`config.mk`:
```
export PLATFORM = asap7
export DESIGN_NAME = barrel_shifter
export DESIGN_NICKNAME = d
export VERILOG_FILES = /design/src/rtl/barrel_shifter.sv
export SDC_FILE = /design/constraint.sdc
export NUM_CORES = 1
export LEC_CHECK = 0
export ABC_AREA = 1
export ABC_CLOCK_PERIOD_IN_PS = 380
export BUFFER_PORTS_ARGS = -buffer_cell BUFx2_ASAP7_75t_R
export CAP_MARGIN = 5
export CORE_MARGIN = 1
export CORE_UTILIZATION = 40
export CORNER = TC
export CTS_BUF_LIST = BUFx2_ASAP7_75t_R BUFx4_ASAP7_75t_R BUFx8_ASAP7_75t_R
export CTS_CLUSTER_DIAMETER = 50
export DETAILED_ROUTE_END_ITERATION = 12
export SLEW_MARGIN = 20
export SYNTH_ARGS = -nofsm -noshare
export SYNTH_HDL_FRONTEND = slang
export SYNTH_SLANG_ARGS = --single-unit
```
`constraint.sdc`:
```
# times in ps, capacitances in fF
create_clock -name clk -period 380 [get_ports clk]
set_input_delay 19 -clock clk [delete_from_list [all_inputs] [get_ports clk]]
set_output_delay 19 -clock clk [all_outputs]
set_load 2 [all_outputs]
```
`src/rtl/barrel_shifter.sv`:
```
// Registered barrel shifter for the RV32 ALU: SRL/SLL/SRA, one-cycle latency.
// Optional SHIFTER_ROTATE_EN macro makes op_type=11 a rotate-right; otherwise it passes a through.
module barrel_shifter #(
  parameter int WIDTH   = 32,
  parameter int SHAMT_W = 5
) (
  input  logic               clk,
  input  logic               rst,
  input  logic               in_valid,
  input  logic [WIDTH-1:0]   a,
  input  logic [SHAMT_W-1:0] shamt,
  input  logic [1:0]         op_type,
  output logic               out_valid,
  output logic [WIDTH-1:0]   r
);

  typedef enum logic [1:0] {
    OpSrl = 2'b00,
    OpSll = 2'b01,
    OpSra = 2'b10,
    OpAlt = 2'b11
  } op_e;

  op_e op;
  logic is_left, is_rot, fill_bit;
  logic [WIDTH-1:0] stage_in, cur, nxt, result;
  logic [SHAMT_W-1:0] src;

  assign op = op_e'(op_type);

  always_comb begin
    is_left  = (op == OpSll);
    fill_bit = (op == OpSra) ? a[WIDTH-1] : 1'b0;
`ifdef SHIFTER_ROTATE_EN
    is_rot   = (op == OpAlt);
`else
    is_rot   = 1'b0;
`endif
  end

  // Left shifts reuse the right-shift stages on the bit-reversed operand.
  always_comb begin
    stage_in = '0;
    for (int i = 0; i < WIDTH; i++) begin
      stage_in[i] = is_left ? a[WIDTH-1-i] : a[i];
    end
  end

  // Stage k shifts right by 2^k when shamt[k] is set; wrap-in bits come from the low end.
  always_comb begin
    cur = stage_in;
    nxt = stage_in;
    src = '0;
    for (int k = 0; k < SHAMT_W; k++) begin
      nxt = cur;
      if (shamt[k]) begin
        for (int i = 0; i < WIDTH; i++) begin
          src = SHAMT_W'(i + (1 << k));
          if ((i + (1 << k)) < WIDTH || is_rot) begin
            nxt[i] = cur[src];
          end else begin
            nxt[i] = fill_bit;
          end
        end
      end
      cur = nxt;
    end
  end

  always_comb begin
    result = cur;
    if (is_left) begin
      for (int i = 0; i < WIDTH; i++) begin
        result[i] = cur[WIDTH-1-i];
      end
    end
`ifndef SHIFTER_ROTATE_EN
    if (op == OpAlt) begin
      result = a;
    end
`endif
  end

  always_ff @(posedge clk) begin
    if (rst) begin
      r         <= '0;
      out_valid <= 1'b0;
    end else begin
      out_valid <= in_valid;
      if (in_valid) begin
        r <= result;
      end
    end
  end

endmodule

```
After elaboration in Yosys (flattened, before gate mapping) --
Cells that the tools add are included.
Operators by class: equality and inequality tests 3, mux-type cells 40
Operators by type and width (number):
- 32-bit 2-to-1 mux | 7
- 1-bit 2-to-1 mux | 33
- 2-bit equality test (second input constant) | 2
- 2-bit by 1-bit equality test with 1-bit output (second input constant) | 1
Word-level totals: output and inout bits 33, bits in registers 33

Logic depth before layout (Yosys ltp) --
depth after elaboration 9, depth in mapped cells 13

Worst setup path before layout --
Ideal clock, no wire load.
path type input port to flip-flop, start in op_type[0], end reg r[15], stages on the path 12, setup time 20.6 ps, data arrival time 259.9 ps, slack 99.5 ps, path through BUFx3 -> BUFx4f -> BUFx4f -> AOI21x1 -> OAI21x1 -> AOI21x1 -> OAI21x1 -> AOI21x1 -> NOR2x1 -> OAI21x1 -> AOI21x1 -> AOI21x1
Between the ends: word-level cells in the longest chain between the ends 9, elaborated cells between the ends (all ways) 28
RTL lines:
- start: declaration | RTL line 12 | input logic [1:0] op_type,
- 2-bit by 1-bit equality test with 1-bit output / 2-bit equality test (equally long branches) | RTL line 32, 33
- 1-bit 2-to-1 mux (on tied branches) | RTL line 45, 33
- 32-bit 2-to-1 mux (5 in series) | RTL line 56 | if (shamt[k]) begin
- 32-bit 2-to-1 mux | RTL line 72 | if (is_left) begin
- 32-bit 2-to-1 mux (*) | RTL line 78 | if (op == OpAlt) begin
- end signal: assignment | RTL line 91 | r <= result;
- end: declaration | RTL line 14 | output logic [WIDTH-1:0] r
Mark *: on every way between the ends. The rest lies on a longest branch, timed or not. A chain may end at the register's enable or synchronous reset.

Worst setup path after layout --
start in op_type[1], end reg r[25]
The elaborated chain is that of the path after synthesis.

==> flow_summary.json <==
{
  "status": "finished, final reports clean",
  "io_pins": 75,
  "die_w_um": 17.4,
  "post-route-drc-count": 0,
  "hold_path_depth": 4,
  "cts_buffers": 5,
  "synth_fp_nets": 925,
  "clock-sinks": 33,
  "clk_pin_slew_ps": 22,
  "timing.rr.end": "r[14]",
  "crit_fanout": 25,
  "top_usage_layer": "M2",
  "cts_tree": "done",
  "post-route-period-util": 0.780,
  "tightestPinTransition_ps": 151,
  "leakage_nw": 74.6,
  "die_h_um": 17.4,
  "clockBufferDepth": 2,
  "synthToLayoutAreaGrowth_pct": 6.03,
  "synthCells": 883,
  "n_antenna_cell": 0,
  "die-area_um2": 302,
  "core_area_um2": 232,
  "vias_per_cell": 7.78,
  "postRouteAntennaNets": 0,
  "cts_resized": 0,
  "r2r_setup_slack_ps": 273,
  "cp.required_ps": 429,
  "hold_path_class": "input pin to flip-flop",
  "drt-initial-drc-count": 147,
  "synth_area_per_cell_um2": 0.107,
  "end_kind": "flip-flop",
  "period_needed_ps": 296,
  "use_m4": 0.00986,
  "drv_slew": 0,
  "skew_ps": 0,
  "grt.overflow.total": 0,
  "power.density_nw_per_um2": 4570,
  "rows": 56,
  "drt-pass1-iter-count": 4,
  "drv_cap": 0,
  "grt_max_degree": 50,
  "port_buffers": 74,
  "final_nets": 956,
  "path_class": "input pin to flip-flop",
  "dp.cells": 1018,
  "max_freq_ghz": 3.38,
  "worstHoldStart": "a[12]",
  "grt_pass1_vias": 7145,
  "finalNonFillerCells": 1027,
  "synth_cell_types": 24,
  "mostFrequentLayoutCells": "AOI21x1 (255), OAI21x1 (202), NAND2x1 (98)",
  "reg2regPathDepth": 2,
  "min_to": "r[12]",
  "yosys_warnings": 1,
  "maxSlewHeadroom": 0.529,
  "final_common_cell": "AOI21x1",
  "initial_core_util": 0.409,
  "setup_viol": 0,
  "hold_violations": 0,
  "wl_per_cell_um": 2.36,
  "wirelength_um": 2420,
  "cp.arrival_ps": 345,
  "root_buffer": "BUFx4",
  "grt_use_m3": 0.198,
  "final.setup.tns_ps": 0,
  "syn-cell-area_um2": 94.8,
  "rsz0062_at_grt": "false",
  "grtUsagem2": 0.241,
  "dp_hpwl_um": 1870,
  "h-tree-depth": 2,
  "track_usage": 0.0965,
  "crit_start": "op_type[1]",
  "grt_pass1_wl_um": 3790,
  "ir_worst_vdd_v": 0.00218,
  "yosysSeqAreaShare": 0.102,
  "reg2reg_from": "r[14]",
  "gp_congestion": 0.598,
  "drive_above_1_share": 0.134,
  "fillers": 1290,
  "synth_seq_cells": 33,
  "clock_latency_ps": 54,
  "num_vias": 7985,
  "startpoint_type": "input pin"
}
[cells by family (layout without fill, tap and decap cells)]
group           count (synthesis)  count (layout)  share of synthesized area
compound gates                512             512                      0.613
simple gates                  176             176                      0.170
buf+inv                       162             194                      0.116
flops                          33              33                      0.102
[per-layer routing]
metal	wire length (um)	vias to the layer above
M7	0	-
M6	0	0
M5	50	0
M4	226	41
M3	1200	459
M2	944	4405
M1	-	3080
[cells in the mapped netlist]
cell type / n / share of area
NOR2x2: 2 / 0.0031
DFFHQNx1: 33 / 0.10
AND3x1: 11 / 0.010
NAND3x1: 6 / 0.010
NAND2x2: 1 / 0.0015
INVx2: 1 / 0.00062
OAI21x1: 202 / 0.25
AOI21x1: 255 / 0.31
AND2x2: 4 / 0.0037
AO21x1: 55 / 0.051
NAND2x1: 98 / 0.090
BUFx3: 15 / 0.014
NOR2x1: 51 / 0.047
BUFx2: 36 / 0.028
INVx6: 1 / 0.0012
BUFx6f: 2 / 0.0031
INVx1: 81 / 0.037
INVx5: 1 / 0.0011
NOR3x1: 1 / 0.0017
BUFx4: 11 / 0.012
BUFx4f: 3 / 0.0037
OR3x1: 2 / 0.0018
BUFx12f: 1 / 0.0028
BUFx5: 10 / 0.012
[stage by stage]
step,setup slack [ps],area [um2],total power (W),hold slack [ps],utilization
floorplan,99.5,94.8,0.000350,28.2,-
global placement,37.9,99.6,0.000389,61.4,0.429
detailed placement,36.4,99.6,0.000389,60.9,0.429
CTS,96.0,100,0.000459,0.622,0.433
global route,81.6,100,0.000476,0.786,0.433
finish,83.7,100,0.000459,1.11,0.433
[final cells by class]
class                   count  area (um2)  area share
repair buffers            102        8.70      0.0866
well taps                 112        3.27      0.0325
inverters                  84        3.86      0.0385
clock inverters             1      0.0729    0.000725
flip-flops and latches     33        9.62      0.0958
multi-input cells         688        74.2       0.738
clock buffers               7       0.758     0.00755
[flip-flops by register name, indices dropped and copies added, names as in the netlist]
name / flops
out_valid: 1
r: 32
[worst max path at each step]
stage,end,slack (ps),depth (start not counted)
finish,r[25],84,11
global route,r[29],82,11
CTS,r[15],96,12
detailed placement,r[15],36,12
global placement,r[16],38,12
floorplan,r[15],100,12
[repair_timing]
action | CTS | global route
endpoints found under the hold margin | 1 | 0
hold buffers | 1 | 0
setup buffers | 0 | 0
[power breakdown]
part / leakage, nW / internal (W) / switching, W
sequential: 7.47 / 0.000111 / 0.00000409
combinational: 66.1 / 0.0000866 / 0.000185
clock: 0.981 / 0.0000362 / 0.0000366
[critical path: stages]
cell     delay, ps
BUFx2           28
BUFx3           52
NOR3x1          46
OAI21x1         27
AOI21x1         23
OAI21x1         32
AOI21x1         18
OAI21x1         23
NAND2x1         22
NAND2x1         18
AOI21x1         14
Note: power is estimated with default switching activity, not from simulation.
